### config.mk
export PLATFORM = asap7
export DESIGN_NAME = alu_share_ctrl
export DESIGN_NICKNAME = d
export VERILOG_FILES = /design/src/rtl/alu_share_ctrl.sv
export SDC_FILE = /design/constraint.sdc
export NUM_CORES = 1
export LEC_CHECK = 0
export BUFFER_PORTS_ARGS = -buffer_cell BUFx2_ASAP7_75t_R
export CAP_MARGIN = 25
export CORE_MARGIN = 1
export CORE_UTILIZATION = 49
export CORNER = BC
export DETAILED_ROUTE_END_ITERATION = 8
export PLACE_DENSITY = 0.83
export SLEW_MARGIN = 20
export SYNTH_ARGS = -nofsm -noshare
export SYNTH_HDL_FRONTEND = slang
export SYNTH_SLANG_ARGS = --single-unit
### constraint.sdc
# times in ps, capacitances in fF
create_clock -name clk -period 220 [get_ports clk]
set_input_delay 22 -clock clk [delete_from_list [all_inputs] [get_ports clk]]
set_output_delay 22 -clock clk [all_outputs]
set_load 1 [all_outputs]
### src/rtl/alu_share_ctrl.sv
// -----------------------------------------------------------------------------
// alu_share_ctrl
//   Shares one combinational WIDTH-bit ALU between two requesters
//   (port 0: execute stage, port 1: branch/address unit).
//   A request is granted round-robin, its operands are latched, the ALU is
//   driven for one cycle, and the registered result, zero flag and error flag
//   are returned on the requester's own response channel with valid/ready.
//
// Ports
//   clk, rst                 clock; synchronous active-high reset
//   req0_*/req1_*            request channels: valid/ready, a, b, sel
//   rsp0_*/rsp1_*            response channels: valid/ready
//   rsp_data/zero/err        result payload shared by both response channels
//   alu_a/alu_b/alu_sel      operands and select driven to the ALU
//   alu_out/alu_is0          ALU result and its zero indication
//   busy                     high while a transaction is in EXEC or RESP
// -----------------------------------------------------------------------------
module alu_share_ctrl #(
    parameter int WIDTH   = 32,
    parameter int SEL_W   = 4,
    parameter int MAX_SEL = 8
) (
    input  logic             clk,
    input  logic             rst,
    input  logic             req0_valid,
    output logic             req0_ready,
    input  logic [WIDTH-1:0] req0_a,
    input  logic [WIDTH-1:0] req0_b,
    input  logic [SEL_W-1:0] req0_sel,
    input  logic             req1_valid,
    output logic             req1_ready,
    input  logic [WIDTH-1:0] req1_a,
    input  logic [WIDTH-1:0] req1_b,
    input  logic [SEL_W-1:0] req1_sel,
    output logic             rsp0_valid,
    input  logic             rsp0_ready,
    output logic             rsp1_valid,
    input  logic             rsp1_ready,
    output logic [WIDTH-1:0] rsp_data,
    output logic             rsp_zero,
    output logic             rsp_err,
    output logic [WIDTH-1:0] alu_a,
    output logic [WIDTH-1:0] alu_b,
    output logic [SEL_W-1:0] alu_sel,
    input  logic [WIDTH-1:0] alu_out,
    input  logic             alu_is0,
    output logic             busy
);

    localparam logic [SEL_W-1:0] MAX_SEL_C = SEL_W'(MAX_SEL);

    typedef enum logic [1:0] {
        IDLE = 2'd0,
        EXEC = 2'd1,
        RESP = 2'd2
    } state_t;

    state_t           state;
    state_t           state_nxt;
    logic             ptr;        // priority requester when both are valid
    logic             op_id;      // requester owning the transaction in flight
    logic             op_err;     // select code of the transaction was illegal
    logic [WIDTH-1:0] op_a;
    logic [WIDTH-1:0] op_b;
    logic [SEL_W-1:0] op_sel;

    logic             any_valid;
    logic             grant_id;
    logic             fire;
    logic             rsp_hs;
    logic [WIDTH-1:0] grant_a;
    logic [WIDTH-1:0] grant_b;
    logic [SEL_W-1:0] grant_sel;
    logic             grant_err;

    // ------------------------------------------------------------------------
    // Arbitration and payload selection
    // ------------------------------------------------------------------------
    // NOTE: every signal assigned in an always_comb gets a default first, so
    // no path leaves it unassigned and no latch is inferred.
    always_comb begin
        grant_id = 1'b0;
        if (req0_valid && req1_valid) begin
            grant_id = ptr;
        end else if (req1_valid) begin
            grant_id = 1'b1;
        end
    end

    assign any_valid = req0_valid | req1_valid;
    assign fire      = (state == IDLE) && any_valid;
    assign grant_a   = grant_id ? req1_a   : req0_a;
    assign grant_b   = grant_id ? req1_b   : req0_b;
    assign grant_sel = grant_id ? req1_sel : req0_sel;
    assign grant_err = grant_sel > MAX_SEL_C;
    assign rsp_hs    = op_id ? rsp1_ready : rsp0_ready;

    // ------------------------------------------------------------------------
    // FSM: state register
    // ------------------------------------------------------------------------
    // NOTE: sequential state uses non-blocking assignments so every register
    // samples the pre-edge values regardless of process ordering.
    always_ff @(posedge clk) begin
        if (rst) begin
            state <= IDLE;
        end else begin
            state <= state_nxt;
        end
    end

    // ------------------------------------------------------------------------
    // FSM: next-state logic
    // ------------------------------------------------------------------------
    always_comb begin
        state_nxt = state;
        case (state)
            IDLE:    if (fire)   state_nxt = EXEC;
            EXEC:                state_nxt = RESP;
            RESP:    if (rsp_hs) state_nxt = IDLE;
            default:             state_nxt = IDLE;
        endcase
    end

    // ------------------------------------------------------------------------
    // FSM: outputs
    // ------------------------------------------------------------------------
    always_comb begin
        req0_ready = 1'b0;
        req1_ready = 1'b0;
        rsp0_valid = 1'b0;
        rsp1_valid = 1'b0;
        busy       = 1'b0;
        case (state)
            IDLE: begin
                req0_ready = any_valid && !grant_id;
                req1_ready = any_valid &&  grant_id;
            end
            EXEC: begin
                busy = 1'b1;
            end
            RESP: begin
                busy       = 1'b1;
                rsp0_valid = !op_id;
                rsp1_valid =  op_id;
            end
            default: ;
        endcase
    end

    // ------------------------------------------------------------------------
    // Operand registers. An illegal select is latched as all-zero operands and
    // select 0, so the ALU sees a harmless operation and the ALU ports can be
    // driven straight from these registers at all times.
    // ------------------------------------------------------------------------
    // NOTE: the operand registers are reset because they drive the ALU ports
    // directly and those must read 0 out of reset.
    always_ff @(posedge clk) begin
        if (rst) begin
            op_a   <= '0;
            op_b   <= '0;
            op_sel <= '0;
            op_id  <= 1'b0;
            op_err <= 1'b0;
        end else if (fire) begin
            op_a   <= grant_err ? '0 : grant_a;
            op_b   <= grant_err ? '0 : grant_b;
            op_sel <= grant_err ? '0 : grant_sel;
            op_id  <= grant_id;
            op_err <= grant_err;
        end
    end

    assign alu_a   = op_a;
    assign alu_b   = op_b;
    assign alu_sel = op_sel;

    // ------------------------------------------------------------------------
    // Result capture at the end of EXEC; held through RESP and IDLE
    // ------------------------------------------------------------------------
    always_ff @(posedge clk) begin
        if (rst) begin
            rsp_data <= '0;
            rsp_zero <= 1'b0;
            rsp_err  <= 1'b0;
        end else if (state == EXEC) begin
            rsp_data <= op_err ? '0   : alu_out;
            rsp_zero <= op_err ? 1'b1 : alu_is0;
            rsp_err  <= op_err;
        end
    end

    // The requester just served loses priority; reset returns it to port 0.
    always_ff @(posedge clk) begin
        if (rst) begin
            ptr <= 1'b0;
        end else if (state == RESP && rsp_hs) begin
            ptr <= ~op_id;
        end
    end

endmodule

### Word-level counts from Yosys, hierarchy flattened

Cells that the tools add are included.

| cells by class | value |
|---|---|
| bitwise operators | 2 |
| multiplexer cells | 19 |
| reduce and logical (&&, ||, !) cells | 10 |
| equal/unequal tests | 4 |
| order comparisons | 1 |

Operators by type and width:

| cell | number |
|---|---|
| 32-bit 2-to-1 mux | 5 |
| 1-bit 2-to-1 mux | 9 |
| 4-bit 2-to-1 mux | 2 |
| 2-bit one-hot mux with 3 select lines | 1 |
| 1-bit logical AND | 5 |
| 4-bit > comparator (second input constant) | 1 |
| 2-bit 2-to-1 mux | 2 |
| 2-bit != test (second input constant) | 2 |
| 2-bit by 1-bit equality test with 1-bit output (second input constant) | 1 |
| 2-bit equality test (second input constant) | 1 |
| 1-bit logical NOT | 2 |
| 2-bit logical NOT | 1 |
| 2-bit AND reduction | 1 |
| 2-bit OR reduction | 1 |
| 1-bit NOT | 1 |
| 1-bit OR | 1 |

| storage, ports and cells | value |
|---|---|
| logic and storage cells | 46 |
| input bits | 175 |
| output and inout port bits | 107 |
| flip-flop bits (word level) | 107 |

### Logic depth before layout (Yosys ltp)

Gate-level depths: netlist of the first run.

| depth | value |
|---|---|
| word-level depth | 5 |
| mapped depth | 7 |
| depth with buffers taken out | 5 |

### Worst setup path before layout of the first run

OpenSTA, ideal clock, no wires.

| path | value |
|---|---|
| path type | register to register |
| from | register state[0] |
| to | register op_b[19], in the netlist alu_b[19] |
| period minus slack after synthesis | 182.5 ps |
| cell stages (with the launch flop) | 8 |
| arrival | 168.5 ps |
| slack | 37.5 ps |
| buffers on the path | 2 |
| cell sequence | DFFHQNx1 > AND2x2 > OA21x2 > NAND2x1 > AO21x1 > BUFx6f > BUFx12f > OAI22x1 |

| on the way | value |
|---|---|
| cells in the longest elaborated chain, start to end | 2 |

RTL lines:

| element | line | source |
|---|---|---|
| start: declaration | 58 | `state_t state;` |
| start signal: assignment | 107 | `state <= state_nxt;` |
| 2-bit logical NOT | 91 | `assign fire = (state == IDLE) && any_valid;` |
| 1-bit logical AND | 91 |  |
| end signal: assignment | 166 | `op_b <= grant_err ? '0 : grant_b;` |
| end: declaration | 64 | `logic [WIDTH-1:0] op_b;` |

Every way passes these cells.
A chain may end at the register's enable or synchronous reset.

### Worst setup path after layout of the first run

| path | value |
|---|---|
| from | register ptr |
| to | output port req1_ready |

| on the way | value |
|---|---|
| cells in the longest elaborated chain, start to end | 3 |

RTL lines:

| element | line | source |
|---|---|---|
| start: declaration | 60 | `logic ptr;` |
| start signal: assignment | 197 | `ptr <= ~op_id;` |
| 1-bit 2-to-1 mux | 83 | `if (req0_valid && req1_valid) begin` |
| 1-bit logical AND | 136 | `req1_ready = any_valid && grant_id;` |
| 1-bit 2-to-1 mux | 133 | `case (state)` |
| end: declaration | 31 | `output logic req1_ready,` |

Every way passes these cells.

==> flow_summary.toml, run 1 <==
[yosys]
yosys-top-cells-area = "DFFHQNx1 40%, OAI22x1 12%, AND3x1 12%"
synth_seq_area_share_pct = 40.32
synth.top_cell.area_share_pct = 40.32
synth_area_per_cell_um2 = 0.1275
yosysWarnings = 1
ys_types = 20
ys_async_sr_fraction_pct = 0
ys_ff_latch = 107
synth_common_cells = "108 x INVx1, 107 x DFFHQNx1, 104 x AND3x1, 67 x AOI21x1, 64 x OAI22x1"
synth_most_common_cell = "INVx1"
synth_cells = 607
yosysTopAreaCell = "DFFHQNx1"
synth_area_um2 = 77.39
ys_dominant_reg_cell = "DFFHQNx1"
synth_nets = 782

[cts]
insertion_delay_ps = 49
clock_path_buffers = 2
h-tree-depth = 3
cts.sinks = 107
clk_pin_slew_ps = 22
cts_root_buf = "BUFx4"
cts_tree = "done"
numCtsBuffers = 9

[place]
portBuffers = 281
hpwl_um = 1475
gp_congestion = 0.5781
dp.cells = 952

[routing]
vias = 7901
wl_per_cell_um = 2.040
drc = 0
first_pass_iters = 4
ant_nets = 0
drt_iter0_markers = 172
wirelength_um = 2452
via_per_inst = 6.573

[setup_path]
r2r_cells = 7
end_kind = "output port"
path_cells = "NAND2x2, BUFx3, BUFx12f, AND3x1, BUFx2"
critPathKind = "flop to output port"
slowest_stage = "DFFHQNx1"
startpoint_type = "flop"
arrival_ps = 195
cp_max_fo = 51
max_stage_delay_ps = 46
cp.required_ps = 198

[finish]
diodes = 0
syn2layout_area_growth_pct = 52.41
stdcell_count = 1202
nets = 1280
drive_gt1_share_pct = 54.86

[hold_path]
hold_depth = 4
hold_class = "input port to flop"

[sta]
skew_ps = 3.331
fin_crit_sh_pct = 98.41
finalHoldViolations = 0
max_freq_ghz = 4.619
period_needed_ps = 216.5
slew_headroom_pct = 70.06
setup_viol = 0
worstMarginPinSlew_ps = 95.82
final.setup.tns_ps = 0
slew_viol_final = 0

[flow_run]
cap_viol_max_count = 0

[floorplanning]
io_pins = 282
chipWidth_um = 14.57
die_y_um = 14.57
die_area_um2 = 212.2
initial_utilization_pct = 49.74
core_area_um2 = 155.6
row_count = 46

[global_routing]
grt_remaining_overflow = 0
grt_pass1_wl_um = 3624
grt_max_degree = 52
grt.total_usage_pct = 13.42
grt_pass1_vias = 7517

[pwr]
sw_frac_of_total_pct = 29.83
power_frac_seq_pct = 42.3
p_comb_share_pct = 32.3
p_switching_mw = 0.6099
pwr-share-clk_pct = 25.4
cellPowerDensity_mw_per_mm2 = 17330
peakVddDrop_v = 0.005645
internal-power_mw = 1.435
total_leakage_power_nw = 69.97

[outcome]
outcome = "completed"
[through the flow]
step,setup slack (ps),instance area [um2],power [mW],util [%],hold WS [ps]
after floorplan,37.46,77.39,1.252,-,16.73
final,3.501,118.0,2.044,75.81,3.003
after detailed placement,31.21,97.99,1.411,62.98,32.45
after global placement,31.24,97.99,1.407,62.98,32.19
after CTS,3.664,115.0,2.005,73.91,-7.641
after global routing,-1.489,118.0,2.087,75.81,1.192
[registers in the layout, summed over array words and instances (netlist names)]
name and count:
alu_a 32, alu_b 32, rsp_data 32, alu_sel 4
state 2, op_err 1, op_id 1, ptr 1
rsp_err 1, rsp_zero 1
[path summary, 6_finish.rpt]
kind / slack (ps) / startpoint / endpoint
setup / recovery: 4 / ptr / req1_ready
hold / removal: 3 / rst / alu_sel[3]
setup reg to reg: 11 / ptr / alu_a[2]
hold reg to reg: 36 / alu_b[12] / alu_b[12]
[what timing repair did]
action	in CTS	in global routing
endpoints found under the hold margin	98	32
pin swaps	1	3
gates cloned	0	1
hold buffers	196	32
gates resized for setup	8	3
endpoints found under the setup margin	2	1
setup buffers	2	3
[placed cells by master (no fill, tap or decap)]
cell type / instances
AO21x1: 8
OA211x2: 6
BUFx4: 9
BUFx12f: 1
NOR2x2: 1
BUFx8: 1
BUFx3: 20
BUFx6f: 5
DFFHQNx1: 107
NAND2x1: 5
AND2x4: 1
BUFx12: 3
OR4x1: 1
BUFx4f: 1
BUFx16f: 1
AND2x2: 5
OA21x2: 38
AO21x2: 1
NAND2x2: 3
INVx1: 108
OAI21x1: 1
AOI21x1: 67
AND3x1: 104
OR3x1: 4
OAI22x1: 64
NOR2x1: 32
BUFx2: 510
BUFx24: 1
OR2x2: 1
INVx3: 1
[area by class of cell]
type | instances | area, um2
clock buffers | 15 | 2.245
clock inverters | 1 | 0.07290
fillers | 614 | 37.65
inverters | 108 | 4.724
multi-input cells | 342 | 36.68
flip-flops and latches | 107 | 31.20
well taps | 92 | 2.683
repair buffers | 537 | 40.34
[power groups by stage]
stage | registers (mW) | clock network (mW) | logic [mW]
5_1_grt | 0.868 | 0.535 | 0.683
3_3_place_gp | 0.893 | 0 | 0.514
2_1_floorplan | 0.891 | 0 | 0.361
3_5_place_dp | 0.894 | 0 | 0.517
4_1_cts | 0.864 | 0.517 | 0.623
6_report | 0.865 | 0.519 | 0.660
[worst max-delay path, delay by kind of cell (launching register included)]
| family | cells | cell delay, ps |
|---|---|---|
| buf+inv | 3 | 53 |
| flops | 1 | 46 |
| simple gates | 2 | 42 |
[metal layers]
layer / track usage [%] / up-vias / wire length, um
M7: 0 / - / 0
M6: 0 / 2 / 0
M5: 6.813 / 4 / 201
M4: 5.596 / 204 / 330
M3: 28.24 / 662 / 1187
M2: 24.84 / 4002 / 732
M1: - / 3027 / -
[logic make-up (layout without fill, tap and decap cells)]
group	count (synthesis)	after routing	synth area share [%]
flops	107	107	40.32
buf+inv	158	661	12.53
compound gates	185	185	29.24
simple gates	157	157	17.92
Note: power is estimated with default switching activity, not from simulation.
==> run 2, diff against run 1 <==
--- a/config.mk
+++ b/config.mk
@@ -6,10 +6,10 @@
 export NUM_CORES = 1
 export LEC_CHECK = 0
 export BUFFER_PORTS_ARGS = -buffer_cell BUFx2_ASAP7_75t_R
-export CAP_MARGIN = 25
 export CORE_MARGIN = 1
 export CORE_UTILIZATION = 49
 export CORNER = BC
+export CTS_BUF_LIST = BUFx8_ASAP7_75t_R BUFx16f_ASAP7_75t_R
 export DETAILED_ROUTE_END_ITERATION = 8
 export PLACE_DENSITY = 0.83
 export SLEW_MARGIN = 20
==> run 2 against run 1 <==
  * Count of clock-buffer cells in the layout decreased by 4
  * Clock skew is 0.49 ps lower
  * Critical endpoint unchanged
  * Wire length shrank 19%
  * Utilization fell by 7.9 points
  * First-iteration DRC count up 23%
  * Critical path depth decreased by 1
  * Clock power down 3%
  * Total power shrank 5.8%
  * Fmax is 0.82% higher
  * Hold slack worse by 1.6 ps
  * Largest cell class is now multi-input combinational cells
==> flow_summary.toml, run 2 (same netlist as run 1, synthesis figures left out) <==
[sta]
slew_headroom_pct = 70.38
slew_viol_final = 0
period_needed_ps = 214.7
max_freq_ghz = 4.657
finalHoldViolations = 0
worstMarginPinSlew_ps = 94.77
setup_viol = 0
skew_ps = 2.836
fin_crit_sh_pct = 97.61
final.setup.tns_ps = 0
rsz0062_at_grt = "no"
setup_ws_ps = 5.264

[place]
gp_congestion = 0.5781
portBuffers = 281
dp_slack_ps = 31.21
hpwl_um = 1475
dp.cells = 952
place_area_um2 = 97.99

[pwr]
p_switching_mw = 0.5757
total_leakage_power_nw = 62.08
cellPowerDensity_mw_per_mm2 = 18240
pwr-share-clk_pct = 26.3
peakVddDrop_v = 0.006358
total_power_mw = 1.927
sw_frac_of_total_pct = 29.88
p_comb_share_pct = 28.6
internal-power_mw = 1.351
power_frac_seq_pct = 45.1

[finish]
syn2layout_area_growth_pct = 36.47
nets = 1115
final_cell_mix = "348 x BUFx2, 109 x INVx1, 107 x DFFHQNx1, 104 x AND3x1, 67 x AOI21x1"
multi_input_area_um2 = 36.68
diodes = 0
final_common_cell = "BUFx2"
seq_area_um2 = 31.20
fillers = 768
stdcell_count = 1037
final_cell_area_um2 = 105.6
drive_gt1_share_pct = 46.88

[floorplanning]
row_count = 46
core_area_um2 = 155.6
die_y_um = 14.57
chipWidth_um = 14.57
io_pins = 282
die_area_um2 = 212.2
initial_utilization_pct = 49.74

[hold_path]
hold_class = "input port to flop"
hold_end = "rsp_data[18]"
hold_depth = 3
hp-start = "alu_out[18]"

[cts]
clk_pin_slew_ps = 18
clock_path_buffers = 2
cts.sinks = 107
cts_tree = "done"
insertion_delay_ps = 42
h-tree-depth = 3
cts_root_buf = "BUFx8"
numCtsBuffers = 9

[setup_path]
path_cells = "NAND2x2, BUFx5, AND3x1, BUFx2"
cp_max_fo = 51
reg2reg_to = "alu_a[11]"
slowest_stage = "DFFHQNx1"
max_stage_delay_ps = 45
startpoint_type = "flop"
cp_num_buf_inv = 2
r2r_slack_ps = 19
critPathKind = "flop to output port"
r2r_cells = 7
reg2reg_from = "ptr"
cp.required_ps = 198
crit_family = "buffers and inverters"
end_kind = "output port"
arrival_ps = 193

[routing]
via_per_inst = 6.542
ant_nets = 0
vias = 6784
wirelength_um = 1988
wl_m3_um = 877
drt_iter0_markers = 211
drc = 0
wl_m2_um = 661
wl_per_cell_um = 1.917
first_pass_iters = 4
route.m4.wl_um = 282

[global_routing]
grt_max_degree = 52
grt_remaining_overflow = 0
grt_pass1_vias = 6657
grt_pass1_wl_um = 3112
grt.total_usage_pct = 11.29

[outcome]
outcome = "completed"

[flow_run]
cap_viol_max_count = 0
## run 2: changes by cell type in the layout (fill, tap and decap cells not counted)
cell / change
BUFx2: -162
BUFx4f: -1
BUFx8: +9
INVx2: +3
INVx1: +1
BUFx5: +1
BUFx12: -3
BUFx4: -9
BUFx24: -1
BUFx3: -3
## run 2: what timing repair did
action,CTS,global route
gates cloned,0,0
setup buffers,2,1
endpoints found under the hold margin,66,0
gates resized for setup,4,5
setup endpoints to repair,2,2
pin swaps,1,2
hold buffers,67,0
## run 2: how the worst max path moves through the flow
stage,start,end,slack [ps],cells past startpoint
final,ptr,req1_ready,5,4
after global routing,ptr,req1_ready,1,4
after CTS,ptr,req0_ready,2,5
after detailed placement,ptr,alu_sel[2],31,6
after global placement,ptr,alu_sel[2],31,6
after floorplan,state[0],alu_b[19],37,7
## run 2: power by group through the flow
stage	clock network, mW	registers [mW]	logic, mW
6_report	0.506	0.869	0.551
5_1_grt	0.527	0.872	0.575
4_1_cts	0.510	0.870	0.548
3_5_place_dp	0	0.894	0.517
3_3_place_gp	0	0.893	0.514
2_1_floorplan	0	0.891	0.361
## run 2: per-stage QoR
stage | util, % | hold slack [ps]
floorplan | - | 16.73
global placement | 62.98 | 32.19
detailed placement | 62.98 | 32.45
CTS | 67.80 | 0.5701
global route | 67.88 | 0.03900
finish | 67.88 | 1.447
## run 2: area by class of cell
cell class                 count  area share [%]
multi-input combinational    342           34.73
sequential                   107           29.54
timing repair buffer         372           26.48
inverter                     108           4.473
tap                           92           2.540
clock buffer                  11           1.960
clock inverter                 5          0.2761
## run 2: worst min-delay path: cells and delay by family
family | cells | cell delay, ps
buf+inv | 1 | 10
simple gates | 1 | 10
compound gates | 1 | 15
## run 2: routing by layer
| metal | vias up | track usage [%] | share of wire, % |
|---|---|---|---|
| M5 | 0 | 5.677 | 8.4 |
| M1 | 2697 | - | - |
| M4 | 183 | 5.953 | 14 |
| M3 | 535 | 21.11 | 44 |
| M7 | - | 0 | 0 |
| M6 | 0 | 0 | 0 |
| M2 | 3369 | 22.95 | 33 |
==> run 3, diff against run 2 <==
==> constraint.sdc (replaced) <==
# times in ps, capacitances in fF
create_clock -name clk -period 220 [get_ports clk]
set_input_delay 22 -clock clk [delete_from_list [all_inputs] [get_ports clk]]
set_output_delay 22 -clock clk [all_outputs]
set_load 0.5 [all_outputs]
==> run 3 against run 2 <==
  * The flow now finishes with violations (setup timing)
  * Total power up 4.1%
  * Design area up 2.0%
  * Sequential share of layout area down 0.58 points
  * Hold slack better by 0.086 ps
  * First-iteration DRC count up 3.3%
  * Utilization up 1.4 points
  * Critical path depth up 1
  * Clock skew up 0.76 ps
  * Non-clock buffer count up 22
  * Final cell count up 2.1%
  * Clock power up 14%
  * Worst setup slack worse by 15 ps
==> flow_summary.toml, run 3 (same netlist as run 1, synthesis figures left out) <==
[routing]
wirelength_um = 2032
first_pass_iters = 4
drt_iter0_markers = 218
ant_nets = 0
wl_per_cell_um = 1.919
via_per_inst = 6.489
vias = 6872
drc = 0

[sta]
period_needed_ps = 229.5
slew_headroom_pct = 66.27
rsz0062_at_grt = "yes"
max_freq_ghz = 4.358
skew_ps = 3.598
setup_ws_ps = -9.481
final.setup.tns_ps = -9.481
setup_viol = 1
worstMarginPinSlew_ps = 107.9
hold_ws_ps = 1.534
fin_crit_sh_pct = 104.3
slew_viol_final = 0
finalHoldViolations = 0

[setup_path]
arrival_ps = 207
cp_max_fo = 41
critPathKind = "flop to output port"
end_kind = "output port"
cp.required_ps = 198
startpoint_type = "flop"

[global_routing]
grtUsagem4_pct = 6.047
grt_remaining_overflow = 0
top_usage_layer = "M2"
grt.total_usage_pct = 11.58
grt_pass1_wl_um = 3174
m2_usage_pct = 23.34
grt_max_degree = 52
grt_pass1_vias = 6734
use_m3_pct = 21.89

[pwr]
pwr-share-clk_pct = 28.9
p_switching_mw = 0.5806
peakVddDrop_v = 0.006384
total_power_mw = 2.006
total_leakage_power_nw = 63.69
p_comb_share_pct = 27.8
internal-power_mw = 1.425
sw_frac_of_total_pct = 28.95
power_frac_seq_pct = 43.3
cellPowerDensity_mw_per_mm2 = 18620

[finish]
drive_gt1_share_pct = 48.19
final_util_pct = 69.25
final_cell_mix = "368 x BUFx2, 108 x INVx1, 107 x DFFHQNx1, 104 x AND3x1, 67 x AOI21x1"
syn2layout_area_growth_pct = 39.22
nets = 1137
final_common_cell = "BUFx2"
diodes = 0

[place]
dp_slack_ps = 32.31
hpwl_um = 1474
portBuffers = 281
gp_congestion = 0.5756

[floorplanning]
row_count = 46
core_area_um2 = 155.6
io_pins = 282
die_area_um2 = 212.2
initial_utilization_pct = 49.74
die_y_um = 14.57
chipWidth_um = 14.57

[hold_path]
hold_class = "input port to flop"

[cts]
cts_root_buf = "BUFx8"
cts.sinks = 107
cts_tree = "done"
clock_path_buffers = 2
insertion_delay_ps = 43
numCtsBuffers = 9
clk_pin_slew_ps = 15
h-tree-depth = 3

[outcome]
failed_checks = "setup timing"
outcome = "complete, but fails checks"

[flow_run]
cap_viol_max_count = 0
==> run 3: per-layer routing <==
| layer | share of wire [%] | wire length [um] |
|---|---|---|
| M3 | 45 | 912 |
| M5 | 8.1 | 165 |
| M6 | 0 | 0 |
| M7 | 0 | 0 |
| M2 | 32 | 653 |
| M4 | 15 | 300 |
==> run 3: timing repair <==
| item | CTS | global route |
|---|---|---|
| pin swaps | 1 | 2 |
| gates cloned | 0 | 0 |
| hold buffers | 82 | 5 |
| setup endpoints to repair | 2 | 1 |
| hold endpoints to repair | 66 | 5 |
| gates resized for setup | 5 | 3 |
| setup buffers | 1 | 3 |
==> run 3: power by group through the flow <==
| stage | sequential, mW | clock [mW] | combinational [mW] |
|---|---|---|---|
| detailed placement | 0.894 | 0 | 0.505 |
| CTS | 0.869 | 0.585 | 0.547 |
| floorplan | 0.891 | 0 | 0.350 |
| global route | 0.871 | 0.605 | 0.582 |
| finish | 0.869 | 0.579 | 0.558 |
| global placement | 0.893 | 0 | 0.503 |
==> run 3: final timing paths <==
path	slack, ps	cells after the start	start	endpoint
worst max register to register	15	7	ptr	alu_a[20]
worst min register to register	35	1	alu_b[12]	alu_b[12]
worst max-delay path	-9	5	ptr	req0_ready
worst min-delay path	2	4	req1_b[24]	alu_b[24]
==> run 3: through the flow <==
| step | cell area [um2] | std cells |
|---|---|---|
| 2_1_floorplan | 77.39 | 607 |
| 3_3_place_gp | 97.99 | 952 |
| 3_5_place_dp | 97.99 | 952 |
| 4_1_cts | 107.0 | 1051 |
| 5_1_grt | 107.7 | 1059 |
| 6_report | 107.7 | 1059 |
==> run 3: area by class of cell <==
cell class	instances	area [um2]
clock buffers	13	2.566
clock inverters	3	0.2624
fillers	723	47.85
inverters	108	4.724
multi-input cells	342	36.68
flip-flops and latches	107	31.20
well taps	92	2.683
repair buffers	394	29.63
==> run 3: worst max-delay path: stages (launching register included) <==
cell	delay [ps]
DFFHQNx1	44
NAND2x2	19
NAND2x2	13
BUFx12f	20
AND2x4	29
BUFx2	13
